[config.mk]
export PLATFORM = ihp-sg13g2
export DESIGN_NAME = dmd_scan_driver_flat
export DESIGN_NICKNAME = d
export VERILOG_FILES = /design/src/rtl/dmd_scan_driver_if.sv /design/src/rtl/dmd_scan_driver.sv /design/src/flat_wrapper.sv
export SDC_FILE = /design/constraint.sdc
export NUM_CORES = 1
export LEC_CHECK = 0
export BUFFER_PORTS_ARGS = -buffer_cell sg13g2_buf_2
export CORE_ASPECT_RATIO = 1.4
export CORE_MARGIN = 22
export CORE_UTILIZATION = 65
export CTS_CLUSTER_SIZE = 7
export DETAILED_ROUTE_END_ITERATION = 8
export PLACE_DENSITY = 0.84
export SETUP_SLACK_MARGIN = 0.4
export SYNTH_ARGS = -nofsm -noshare
export SYNTH_HDL_FRONTEND = slang
export SYNTH_SLANG_ARGS = --single-unit
[constraint.sdc]
create_clock -name CLK -period 2.3 [get_ports CLK]
set_input_delay 0 -clock CLK [delete_from_list [all_inputs] [get_ports CLK]]
set_output_delay 0 -clock CLK [all_outputs]
set_load 0.02 [all_outputs]
[src/rtl/dmd_scan_driver_if.sv]
// rtl/dmd_scan_driver_if.sv - write/swap and display-drive signals of the dot-matrix scan driver
interface dmd_scan_driver_if;
  logic        wr_en;
  logic [3:0]  wr_row;
  logic [15:0] wr_data;
  logic        swap_req;
  logic        swap_ack;
  logic        frame_start;
  logic [3:0]  dmd_seg;
  logic [15:0] dmd_column;
  logic        DMD_CLR;
  logic        DMD_CLK;

  modport master (
    output wr_en, wr_row, wr_data, swap_req,
    input  swap_ack, frame_start, dmd_seg, dmd_column, DMD_CLR, DMD_CLK
  );

  modport slave (
    input  wr_en, wr_row, wr_data, swap_req,
    output swap_ack, frame_start, dmd_seg, dmd_column, DMD_CLR, DMD_CLK
  );
endinterface

[src/rtl/dmd_scan_driver.sv]
// rtl/dmd_scan_driver.sv - double-buffered 16x16 dot-matrix row scanner with tear-free swap
module dmd_scan_driver #(
  parameter int ROW_HOLD  = 1000,
  parameter int BLANK_CYC = 4
) (
  input  logic CLK,
  input  logic RESET,
  dmd_scan_driver_if.slave bus
);

  localparam int CNT_MAX = (ROW_HOLD > BLANK_CYC) ? ROW_HOLD : BLANK_CYC;
  localparam int CW      = $clog2(CNT_MAX + 1);
  localparam logic [CW-1:0] BLANK_LAST = CW'(BLANK_CYC - 1);
  localparam logic [CW-1:0] SHOW_LAST  = CW'(ROW_HOLD - 1);

  typedef enum logic [1:0] {ST_BLANK, ST_LATCH, ST_SHOW} state_t;

  // State registers describe the cycle whose outputs are loaded at the next edge.
  state_t        r_state;
  logic [CW-1:0] r_cnt;
  logic [3:0]    r_row;
  logic          r_sel;
  logic          r_pending;
  logic          r_fresh;
  logic [15:0]   r_buf [2][16];

  logic [3:0]    r_seg;
  logic [15:0]   r_col;
  logic          r_clr;
  logic          r_clk;
  logic          r_ack;
  logic          r_fs;

  logic          w_frame_edge;
  logic          w_swap;
  logic [15:0]   w_front_row;

  // The first frame after reset has no preceding row 15, so it never swaps.
  assign w_frame_edge = (r_state == ST_BLANK) && (r_cnt == '0) && (r_row == 4'd0) && !r_fresh;
  assign w_swap       = w_frame_edge && (r_pending || bus.swap_req);

  // On a swap the new front is the old back, including a write landing this same edge.
  always_comb begin
    w_front_row = r_buf[r_sel][r_row];
    if (w_swap) begin
      w_front_row = r_buf[~r_sel][r_row];
      if (bus.wr_en && (bus.wr_row == r_row)) begin
        w_front_row = bus.wr_data;
      end
    end
  end

  always_ff @(posedge CLK) begin
    if (RESET) begin
      r_state   <= ST_BLANK;
      r_cnt     <= '0;
      r_row     <= 4'd0;
      r_sel     <= 1'b0;
      r_pending <= 1'b0;
      r_fresh   <= 1'b1;
      r_seg     <= 4'd0;
      r_col     <= 16'd0;
      r_clr     <= 1'b1;
      r_clk     <= 1'b0;
      r_ack     <= 1'b0;
      r_fs      <= 1'b0;
      for (int b = 0; b < 2; b++) begin
        for (int i = 0; i < 16; i++) begin
          r_buf[b][i] <= 16'd0;
        end
      end
    end else begin
      r_fresh <= 1'b0;
      r_ack   <= w_swap;
      r_fs    <= 1'b0;

      if (bus.wr_en) begin
        r_buf[~r_sel][bus.wr_row] <= bus.wr_data;
      end

      if (w_swap) begin
        r_sel     <= ~r_sel;
        r_pending <= 1'b0;
      end else if (bus.swap_req) begin
        r_pending <= 1'b1;
      end

      case (r_state)
        ST_BLANK: begin
          r_clr <= 1'b1;
          r_clk <= 1'b0;
          if (r_cnt == '0) begin
            r_seg <= r_row;
            r_col <= w_front_row;
            r_fs  <= (r_row == 4'd0);
          end
          if (r_cnt == BLANK_LAST) begin
            r_state <= ST_LATCH;
            r_cnt   <= '0;
          end else begin
            r_cnt <= r_cnt + CW'(1);
          end
        end
        ST_LATCH: begin
          r_clr   <= 1'b1;
          r_clk   <= 1'b1;
          r_state <= ST_SHOW;
          r_cnt   <= '0;
        end
        ST_SHOW: begin
          r_clr <= 1'b0;
          r_clk <= 1'b0;
          if (r_cnt == SHOW_LAST) begin
            r_state <= ST_BLANK;
            r_cnt   <= '0;
            r_row   <= r_row + 4'd1;
          end else begin
            r_cnt <= r_cnt + CW'(1);
          end
        end
        default: begin
          r_state <= ST_BLANK;
          r_cnt   <= '0;
        end
      endcase
    end
  end

  assign bus.dmd_seg     = r_seg;
  assign bus.dmd_column  = r_col;
  assign bus.DMD_CLR     = r_clr;
  assign bus.DMD_CLK     = r_clk;
  assign bus.swap_ack    = r_ack;
  assign bus.frame_start = r_fs;

endmodule
[src/flat_wrapper.sv]
// flat-port wrapper written by rule: the top's interface ports become plain ports
module dmd_scan_driver_flat 
#(
  parameter int ROW_HOLD  = 1000,
  parameter int BLANK_CYC = 4
)
  (CLK, RESET, bus_wr_en, bus_wr_row, bus_wr_data, bus_swap_req, bus_swap_ack, bus_frame_start, bus_dmd_seg, bus_dmd_column, bus_DMD_CLR, bus_DMD_CLK);
  dmd_scan_driver_if bus_i ();
  input  logic CLK;
  input  logic RESET;
  input wire logic [$bits(bus_i.wr_en)-1:0] bus_wr_en;
  input wire logic [$bits(bus_i.wr_row)-1:0] bus_wr_row;
  input wire logic [$bits(bus_i.wr_data)-1:0] bus_wr_data;
  input wire logic [$bits(bus_i.swap_req)-1:0] bus_swap_req;
  output wire logic [$bits(bus_i.swap_ack)-1:0] bus_swap_ack;
  output wire logic [$bits(bus_i.frame_start)-1:0] bus_frame_start;
  output wire logic [$bits(bus_i.dmd_seg)-1:0] bus_dmd_seg;
  output wire logic [$bits(bus_i.dmd_column)-1:0] bus_dmd_column;
  output wire logic [$bits(bus_i.DMD_CLR)-1:0] bus_DMD_CLR;
  output wire logic [$bits(bus_i.DMD_CLK)-1:0] bus_DMD_CLK;
  assign bus_i.wr_en = bus_wr_en;
  assign bus_i.wr_row = bus_wr_row;
  assign bus_i.wr_data = bus_wr_data;
  assign bus_i.swap_req = bus_swap_req;
  assign bus_swap_ack = bus_i.swap_ack;
  assign bus_frame_start = bus_i.frame_start;
  assign bus_dmd_seg = bus_i.dmd_seg;
  assign bus_dmd_column = bus_i.dmd_column;
  assign bus_DMD_CLR = bus_i.DMD_CLR;
  assign bus_DMD_CLK = bus_i.DMD_CLK;
  dmd_scan_driver #(.ROW_HOLD(ROW_HOLD), .BLANK_CYC(BLANK_CYC)) u_core (.CLK(CLK), .RESET(RESET), .bus(bus_i));
endmodule
==> impl_metrics.tcl, run 1 <==
set metrics [dict create \
    synthFlopType "dfrbpq_1" \
    r2r_slack_ns 0.44 \
    dieArea_um2 102000 \
    slew_headroom 0.721 \
    crit_fanout 8 \
    wire_per_inst_um 32.2 \
    cts_buffer_depth 3 \
    cts_tree "done" \
    hold_viol 0 \
    taps 0 \
    drt-metal2-wl_um 55500 \
    yosysTopAreaCell "dfrbpq_1" \
    combinationalPowerShare 0.042 \
    cap_viol_max_count 0 \
    yosys.area_share.simple 0.140 \
    fill_cells 2742 \
    wl_metal3_um 40300 \
    dpl.hpwl_um 76000 \
    portBuffers 47 \
    multiInputGateArea_um2 18600 \
    max_freq_ghz 0.537 \
    core_area_um2 74600 \
    num_vias 21500 \
    drive_gt1_frac 0.0610 \
    use_metal4 0.00712 \
    antenna_found_initial 0 \
    metal3_usage 0.178 \
    place_congestion 0.530 \
    yosys.cell_count.top_type "dfrbpq_1" \
    htree_levels 4 \
    synth_top_area_share 0.553 \
    grt_first_pass_wirelength_um 156000 \
    critical_path_class "reg2reg" \
    synth.cells.most_frequent "dfrbpq_1 (556), o21ai_1 (546), nand2_1 (345)" \
    worst_setup_path_end_kind "flip-flop" \
    crit_path_top_delay_cell "dfrbpq_1" \
    tightest_slew_ns 0.701 \
    fin_skew_ns 0.00776 \
    crit_chain "buf_2 > buf_4 > buf_2 > buf_2 > mux4_1 > mux4_1 > a22oi_1 > a221oi_1" \
    status "complete, but fails checks" \
    yosys-top-cells-area "dfrbpq_1 (55%), mux4_1 (11%), o21ai_1 (10%), nand3b_1 (5.5%), nand2_1 (5.1%)" \
    fin_ws_ns 0.437 \
    setup-violations-final 0 \
    cp-endpoint "u_core.bus.dmd_column[8]" \
    wirelength_um 103000 \
    finalSetupTns_ns 0 \
    failed_checks "fanout limit" \
    clock_latency_ns 0.32 \
    min-delay-path-class "in2reg" \
    r2r-start "u_core.r_row[0]" \
    intPower_mw 20.0 \
    clk_pin_slew_ns 0.02 \
    drt_iter0_drc 1695 \
    synth_comb_area_leader "simple AND/OR/NAND/NOR gates" \
    use_metal2 0.353 \
    synth_cell_types 36 \
    dr_wl_metal4_um 7100 \
    rsz0062_at_grt "true" \
    critPathTopFamily "buffers and inverters" \
    p_leak_nw 1470 \
    synth_area_um2 49200 \
    seq_area_um2 27200 \
    drv_fanout 1 \
    synth_xor_area_frac 0.00472 \
    rr_worst_depth 8 \
    fin_nets 3221 \
    drv_slew 0 \
    post-route-period-util 0.810 \
    synth_compound_area_frac 0.121 \
    critPathMostFrequentCell "buf_2" \
    arrival_ns 2.05 \
    finalNonFillerCells 3196 \
    numCtsBuffers 97 \
    top_usage_layer "Metal2" \
    crit_buf_inv 4 \
    p_switching_mw 3.77 \
    synth-seq-area-share 0.553 \
    io_pins 48 \
    fp-row-count 85 \
    root_buffer "buf_16" \
    netlist_instances 2445 \
    drc 0 \
    crit_cells 8 \
    dpl_worst_slack_ns 0.374 \
    viasPerCell 6.74 \
    grt_pass1_vias 20700 \
    initial_core_util 0.660 \
    die_y_um 370 \
    startpoint "u_core.r_row[0]" \
    grt_util_all_layers 0.130 \
    cp-start-kind "flip-flop" \
    clock-sinks 556 \
    ant_nets 0 \
    grt_overflow 0 \
    required_ns 2.48 \
    areaGrowthSynthToFinish_pct 17.4 \
    power.share.clock 0.383 \
    min_period_ns 1.86 \
    dp_cells 3078 \
    synth.ff_latch_count 556 \
    cpPeakStageDelay_ns 0.27 \
    synthMuxAreaShare 0.113 \
    grt_max_degree 17 \
    irDropWorstVdd_mv 8.93 \
    power.density_nw_per_um2 411 \
    yosys_warnings 1 \
    first_pass_iters 5 \
    p_sw_frac 0.159 \
    r2r_end "u_core.bus.dmd_column[8]" \
    seq_power_share 0.575 \
    antennaDiodeCount 0 \
    fp.dieW_um 277 \
    avgSynthCellArea_um2 20.1 \
]
[metal layers]
layer	share of wire	vias to the layer above
Metal1	-	10200
Metal2	0.54	10300
Metal3	0.39	1086
Metal4	0.069	21
Metal5	0.00094	-
[cell type report]
type | count | share of cell area
Clock buffer | 97 | 0.0761
Clock inverter | 1 | 0.000188
Inverter | 25 | 0.00235
Multi-Input combinational cell | 1545 | 0.322
Sequential cell | 556 | 0.471
Tie cell | 556 | 0.0698
Timing Repair Buffer | 416 | 0.0587
[per-stage QoR]
step                hold slack (ns)  instance area, um^2  utilization  power [mW]
floorplan                    0.0322                53300            -        14.4
global placement              0.226                53000        0.711        14.6
detailed placement            0.236                53000        0.711        14.7
CTS                          0.0104                57700        0.774        23.7
global route                 0.0164                57800        0.775        24.2
finish                       0.0433                57800        0.775        23.7
[placed cells by master, fill, tap and decap left out, types with 25 or more instances in the layout]
master and count:
a21oi_1 40, a22oi_1 32, buf_1 312, buf_16 97, buf_2 79, dfrbpq_1 556, inv_1 25, mux4_1 140
nand2_1 345, nand2b_1 70, nand3b_1 213, nor2_1 42, o21ai_1 546, tiehi 556
[state kept, by name, indices dropped and copies added (netlist names), named ones only]
name                    cells
u_core.bus.swap_ack         1
u_core.r_sel                1
u_core.r_state              2
u_core.r_buf              512
u_core.r_fresh              1
u_core.bus.dmd_column      16
u_core.r_row                4
u_core.bus.DMD_CLK          1
u_core.bus.dmd_seg          4
u_core.r_cnt               10
u_core.bus.frame_start      1
u_core.r_pending            1
u_core.bus.DMD_CLR          1
[worst register-to-register path, stage delays in order (launching register included)]
cell and delay, ns:
dfrbpq_1 0.27, buf_2 0.19, buf_4 0.15, buf_2 0.20
buf_2 0.23, mux4_1 0.28, mux4_1 0.19, a22oi_1 0.11
a221oi_1 0.10
[cell families after synthesis]
group | after synthesis
xor gates and xnor gates | 16
buffers and inverters | 343
and+or+nand+nor | 740
other | 1
muxes | 152
AOI/OAI and AO/OA | 637
DFF | 556
[power by group through the flow]
stage | logic (mW) | registers, mW | clock network [mW]
global route | 1.08 | 13.7 | 9.41
global placement | 0.882 | 13.7 | 0
detailed placement | 0.911 | 13.7 | 0
finish | 0.996 | 13.7 | 9.09
floorplan | 0.718 | 13.7 | 0
CTS | 0.947 | 13.7 | 9.07
[timing repair]
item	in CTS	in global routing
hold endpoints to repair	79	0
endpoints found under the setup margin	2	18
setup buffers	0	3
hold buffers	17	0
gates resized for setup	1	13
pin swaps	0	1
[how the worst min path moves through the flow]
stage / from / depth (start not counted) / end / slack, ns
after floorplan: RESET / 0 / u_core.r_fresh / 0.03
after global placement: bus_wr_data[1] / 3 / u_core.r_buf[0][49] / 0.23
after detailed placement: bus_wr_data[1] / 3 / u_core.r_buf[0][113] / 0.24
after CTS: RESET / 3 / u_core.bus.dmd_seg[3] / 0.01
after global routing: RESET / 3 / u_core.r_state[1] / 0.02
final: RESET / 3 / u_core.bus.dmd_seg[3] / 0.04
Power figures use the tool's default switching activity.
==> run 2, diff against run 1 <==
--- a/config.mk
+++ b/config.mk
@@ -8,10 +8,10 @@
 export BUFFER_PORTS_ARGS = -buffer_cell sg13g2_buf_2
 export CORE_ASPECT_RATIO = 1.4
 export CORE_MARGIN = 22
-export CORE_UTILIZATION = 65
+export CORE_UTILIZATION = 62
 export CTS_CLUSTER_SIZE = 7
 export DETAILED_ROUTE_END_ITERATION = 8
-export PLACE_DENSITY = 0.84
+export PLACE_DENSITY = 0.81
 export SETUP_SLACK_MARGIN = 0.4
 export SYNTH_ARGS = -nofsm -noshare
 export SYNTH_HDL_FRONTEND = slang
==> constraint.sdc (replaced) <==
create_clock -name CLK -period 1.8 [get_ports CLK]
set_input_delay 0 -clock CLK [delete_from_list [all_inputs] [get_ports CLK]]
set_output_delay 0 -clock CLK [all_outputs]
set_load 0.02 [all_outputs]
==> run 2 against run 1 <==
- the flow still finishes with violations (fanout limit)
- critical path depth is 1 higher
- clock power increased by 29%
- clock skew about the same
- clock-buffer cell count unchanged
- sequential cell count did not move
- sequential power grew 27%
- sequential share of layout area decreased by 1.9 points
- final cell count is 3.4% higher
- fmax rose by 21%
- wire length is 7.1% higher
- core utilization shrank 1.2 points
- largest power group unchanged
- critical path type unchanged
- combinational power is 45% higher
==> impl_metrics.tcl, run 2 (synthesized netlist as in run 1, its figures left out) <==
set metrics [dict create \
    dpl_cell_area_um2 53600 \
    crit_chain "buf_1 > or4_1 > or3_1 > nor2_2 > buf_2 > a21oi_2 > buf_8 > a22oi_1 > a221oi_1" \
    largest_reg_flops 512 \
    min-delay-path-class "in2reg" \
    cts_tree "done" \
    cpPeakStageDelay_ns 0.25 \
    regMostFlops "u_core.r_buf" \
    drive_gt1_frac 0.114 \
    crit_fanout 7 \
    finalNonFillerCells 3304 \
    layout_commonest_cell "tiehi" \
    arrival_ns 1.72 \
    setup-violations-final 0 \
    place_congestion 0.507 \
    power.share.clock 0.382 \
    areaGrowthSynthToFinish_pct 22.4 \
    die_y_um 377 \
    fin_ws_ns 0.256 \
    hold_slack_ns 0.0890 \
    portBuffers 47 \
    first_pass_iters 5 \
    grt_max_degree 17 \
    slew_headroom 0.701 \
    max_freq_ghz 0.648 \
    viasPerCell 6.72 \
    fin_area_um2 60300 \
    cts_buffer_depth 3 \
    drv_slew 0 \
    status "complete, but fails checks" \
    r2r_slack_ns 0.26 \
    cp-start-kind "flip-flop" \
    grt_overflow 0 \
    dieArea_um2 106000 \
    fp.dieW_um 282 \
    wire_per_inst_um 33.4 \
    core_area_um2 79000 \
    p_switching_mw 4.91 \
    dpl.hpwl_um 78400 \
    min_period_ns 1.54 \
    hold_viol 0 \
    fin_nets 3329 \
    drt_iter0_drc 1782 \
    io_pins 48 \
    grt_util_all_layers 0.129 \
    worst_setup_path_end_kind "flip-flop" \
    p_sw_frac 0.161 \
    wirelength_um 110000 \
    irDropWorstVdd_mv 9.66 \
    critical_path_class "reg2reg" \
    clock_latency_ns 0.33 \
    fp-row-count 88 \
    num_vias 22200 \
    htree_levels 4 \
    root_buffer "buf_16" \
    combinationalPowerShare 0.047 \
    antenna_found_initial 0 \
    clock-sinks 556 \
    clk_pin_slew_ns 0.02 \
    failed_checks "fanout limit" \
    post-route-period-util 0.858 \
    drc 0 \
    rsz0062_at_grt "true" \
    fin_skew_ns 0.00729 \
    grt_pass1_vias 21300 \
    intPower_mw 25.6 \
    seq_power_share 0.571 \
    p_leak_nw 1650 \
    ant_nets 0 \
    required_ns 1.98 \
    grt_first_pass_wirelength_um 161000 \
    dpl_worst_slack_ns -0.000479 \
    cap_viol_max_count 0 \
    final_cell_mix "tiehi (556), dfrbpq_1 (548), o21ai_1 (546)" \
    tightest_slew_ns 0.750 \
    taps 0 \
    initial_core_util 0.623 \
    antennaDiodeCount 0 \
    dp_cells 3110 \
    drv_fanout 1 \
    numCtsBuffers 97 \
    crit_path_top_delay_cell "or4_1" \
    power.density_nw_per_um2 507 \
]
-- run 2: cell types whose count changed in the layout (fill, tap and decap cells not counted), sizes merged --
cell,delta
buf,+106
dlygate4sd3,+2
-- run 2: path summary, 6_finish.rpt --
check,to,from,depth (start not counted)
max,u_core.bus.dmd_column[1],u_core.r_row[0],9
min,u_core.r_buf[0][34],bus_wr_row[3],4
max reg2reg,u_core.bus.dmd_column[1],u_core.r_row[0],9
min reg2reg,u_core.r_buf[1][179],u_core.r_buf[1][179],2
-- run 2: area by class of cell --
class,instances,area (um^2)
inverter,25,138
fill,2934,18800
tie,556,4040
multi-input combinational,1545,18800
clock buffer,97,4400
timing repair buffer,524,5650
sequential,556,27300
clock inverter,1,10.9
-- run 2: power groups by stage --
stage / sequential, mW / clock [mW] / combinational, mW
finish: 17.4 / 11.7 / 1.44
detailed placement: 17.6 / 0 / 1.21
floorplan: 17.5 / 0 / 0.917
global placement: 17.5 / 0 / 1.17
CTS: 17.4 / 11.6 / 1.32
global route: 17.5 / 12.1 / 1.55
-- run 2: metal layers --
metal	global-route usage	wire, um	share of wire	vias to the layer above
Metal1	-	-	-	10400
Metal3	0.180	42100	0.38	1307
Metal5	0	386	0.0035	-
Metal2	0.343	58600	0.53	10500
Metal4	0.0114	9290	0.084	46
-- run 2: repair_timing --
action	CTS	global route
setup buffers	43	34
setup endpoints to repair	166	240
hold endpoints to repair	78	0
pin swaps	40	35
hold buffers	19	0
gates resized for setup	134	52
-- run 2: worst max-delay path: cells and delay by family, from the launching register on --
kind,cells,cell delay (ns)
buf+inv,3,0.33
compound gates,3,0.31
simple gates,3,0.54
flops,1,0.21
-- run 2: through the flow --
stage / setup TNS [ns] / util / total power [mW]
after floorplan: 0 / - / 18.4
after global placement: 0 / 0.679 / 18.7
after detailed placement: -0.000479 / 0.679 / 18.8
after CTS: 0 / 0.754 / 30.4
after global routing: 0 / 0.763 / 31.1
final: 0 / 0.763 / 30.5
==> run 3, diff against run 2 <==
--- a/config.mk
+++ b/config.mk
@@ -8,10 +8,10 @@
 export BUFFER_PORTS_ARGS = -buffer_cell sg13g2_buf_2
 export CORE_ASPECT_RATIO = 1.4
 export CORE_MARGIN = 22
-export CORE_UTILIZATION = 62
+export CORE_UTILIZATION = 65
 export CTS_CLUSTER_SIZE = 7
 export DETAILED_ROUTE_END_ITERATION = 8
-export PLACE_DENSITY = 0.81
+export PLACE_DENSITY = 0.84
 export SETUP_SLACK_MARGIN = 0.4
 export SYNTH_ARGS = -nofsm -noshare
 export SYNTH_HDL_FRONTEND = slang
==> constraint.sdc (replaced) <==
create_clock -name CLK -period 2 [get_ports CLK]
set_input_delay 0 -clock CLK [delete_from_list [all_inputs] [get_ports CLK]]
set_output_delay 0 -clock CLK [all_outputs]
set_load 0.02 [all_outputs]
==> run 3 against run 2 <==
- the run still ends with fanout limit unresolved
- wire length is 5.5% lower
- worst hold slack worse by 0.026 ns
- register-to-register slack improved by 0.17 ns
- clock power fell by 11%
- non-clock buffer count fell by 82
- first-iteration DRC count decreased by 8.0%
- final cell count is 2.5% lower
- core utilization increased by 1.9 points
- sequential power down 9.8%
- setup slack gained 0.17 ns
- sequential cell count unchanged
- largest power group unchanged
- highest routed layer unchanged
==> impl_metrics.tcl, run 3 (synthesized netlist as in run 1, its figures left out) <==
set metrics [dict create \
    min-delay-path-class "in2reg" \
    ant_nets 0 \
    dpl.hpwl_um 76000 \
    regMostFlops "u_core.r_buf" \
    clock-sinks 556 \
    p_leak_nw 1450 \
    critical_path_class "reg2reg" \
    clock_latency_ns 0.34 \
    die_y_um 370 \
    grt_max_degree 17 \
    antennaDiodeCount 0 \
    fin_skew_ns 0.0291 \
    drc 0 \
    irDropWorstVdd_mv 10.8 \
    crit_fanout 7 \
    layout_commonest_cell "tiehi" \
    max_freq_ghz 0.637 \
    total_power_mw 27.3 \
    drv_fanout 1 \
    finish.utilization 0.782 \
    root_buffer "buf_16" \
    grt_pass1_vias 20800 \
    place_congestion 0.524 \
    first_pass_iters 5 \
    portBuffers 47 \
    grt_first_pass_wirelength_um 155000 \
    fp.dieW_um 277 \
    taps 0 \
    tightest_slew_ns 0.614 \
    clk_pin_slew_ns 0.02 \
    post-route-period-util 0.785 \
    core_area_um2 74600 \
    slew_headroom 0.755 \
    failed_checks "fanout limit" \
    worst_setup_path_end_kind "flip-flop" \
    finalSetupTns_ns 0 \
    cts_buffer_depth 3 \
    antenna_found_initial 0 \
    drive_gt1_frac 0.0760 \
    drv_slew 0 \
    min_from "RESET" \
    dp_cells 3075 \
    cp-start-kind "flip-flop" \
    initial_core_util 0.660 \
    areaGrowthSynthToFinish_pct 18.5 \
    power.density_nw_per_um2 468 \
    status "complete, but fails checks" \
    final_cell_mix "tiehi (556), dfrbpq_1 (554), o21ai_1 (546)" \
    cts_tree "done" \
    startpoint "u_core.r_row[0]" \
    grt_overflow 0 \
    fp-row-count 85 \
    rsz0062_at_grt "true" \
    hold_viol 0 \
    io_pins 48 \
    cap_viol_max_count 0 \
    num_vias 21700 \
    min_period_ns 1.57 \
    numCtsBuffers 97 \
    drt_iter0_drc 1640 \
    setup-violations-final 0 \
    largest_reg_flops 512 \
    fin_nets 3247 \
    finalNonFillerCells 3222 \
    htree_levels 4 \
    wirelength_um 104000 \
    grt_util_all_layers 0.130 \
    arrival_ns 1.75 \
    dieArea_um2 102000 \
    wire_per_inst_um 32.4 \
    required_ns 2.18 \
    viasPerCell 6.73 \
    r2r-start "u_core.r_row[0]" \
]
-- run 3: changes by cell type in the layout (fill, tap and decap cells not counted), moves of 8 or more --
cell and delta:
a21oi_1 +17, buf_2 -34, buf_4 -8, a21oi_2 -17, buf_1 +11, buf_16 -10
buf_8 -39
-- run 3: critical path, cell delays in order (launching register included) --
cell,delay [ns]
dfrbpq_2,0.21
buf_8,0.10
buf_1,0.14
buf_2,0.22
mux4_1,0.27
a22oi_1,0.16
o21ai_1,0.13
a22oi_1,0.12
a221oi_1,0.09
-- run 3: layout make-up --
type	instances	area, um^2
clock inverter	1	10.9
sequential	556	27200
multi-input combinational	1545	18600
inverter	25	138
timing repair buffer	442	3900
clock buffer	97	4400
tie	556	4040
fill	2680	16300
-- run 3: worst paths after layout --
| path | endpoint | slack (ns) | depth (start not counted) |
|---|---|---|---|
| worst min register to register | u_core.r_buf[1][112] | 0.28 | 2 |
| worst max register to register | u_core.bus.dmd_column[12] | 0.43 | 8 |
| worst max-delay path | u_core.bus.dmd_column[12] | 0.43 | 8 |
| worst min-delay path | u_core.r_state[1] | 0.06 | 3 |
-- run 3: layer usage --
| layer | wire length [um] | global-route usage | up-vias |
|---|---|---|---|
| Metal2 | 55700 | 0.349 | 10300 |
| Metal3 | 40200 | 0.180 | 1174 |
| Metal1 | - | - | 10200 |
| Metal5 | 91 | 0 | - |
| Metal4 | 8330 | 0.00833 | 15 |
-- run 3: per-stage QoR --
| step | hold WS, ns | instance area, um^2 | setup slack, ns |
|---|---|---|---|
| floorplan | 0.0322 | 53300 | 0.607 |
| global placement | 0.228 | 53100 | 0.259 |
| detailed placement | 0.236 | 53100 | 0.176 |
| CTS | 0.0122 | 58000 | 0.372 |
| global route | 0.0574 | 58400 | 0.398 |
| finish | 0.0634 | 58400 | 0.430 |
-- run 3: power by group --
| group | internal [mW] | switching [mW] |
|---|---|---|
| logic | 0.405 | 0.764 |
| clock network | 7.04 | 3.40 |
| registers | 15.5 | 0.160 |
| total | 23.0 | 4.32 |
-- run 3: what timing repair did --
| action | 4_1_cts | 5_1_grt |
|---|---|---|
| setup buffers | 9 | 23 |
| hold buffers | 17 | 0 |
| resized for setup | 35 | 33 |
| hold endpoints to repair | 77 | 0 |
| pin swaps | 4 | 10 |
| setup endpoints to repair | 49 | 66 |
| cloned | 0 | 0 |
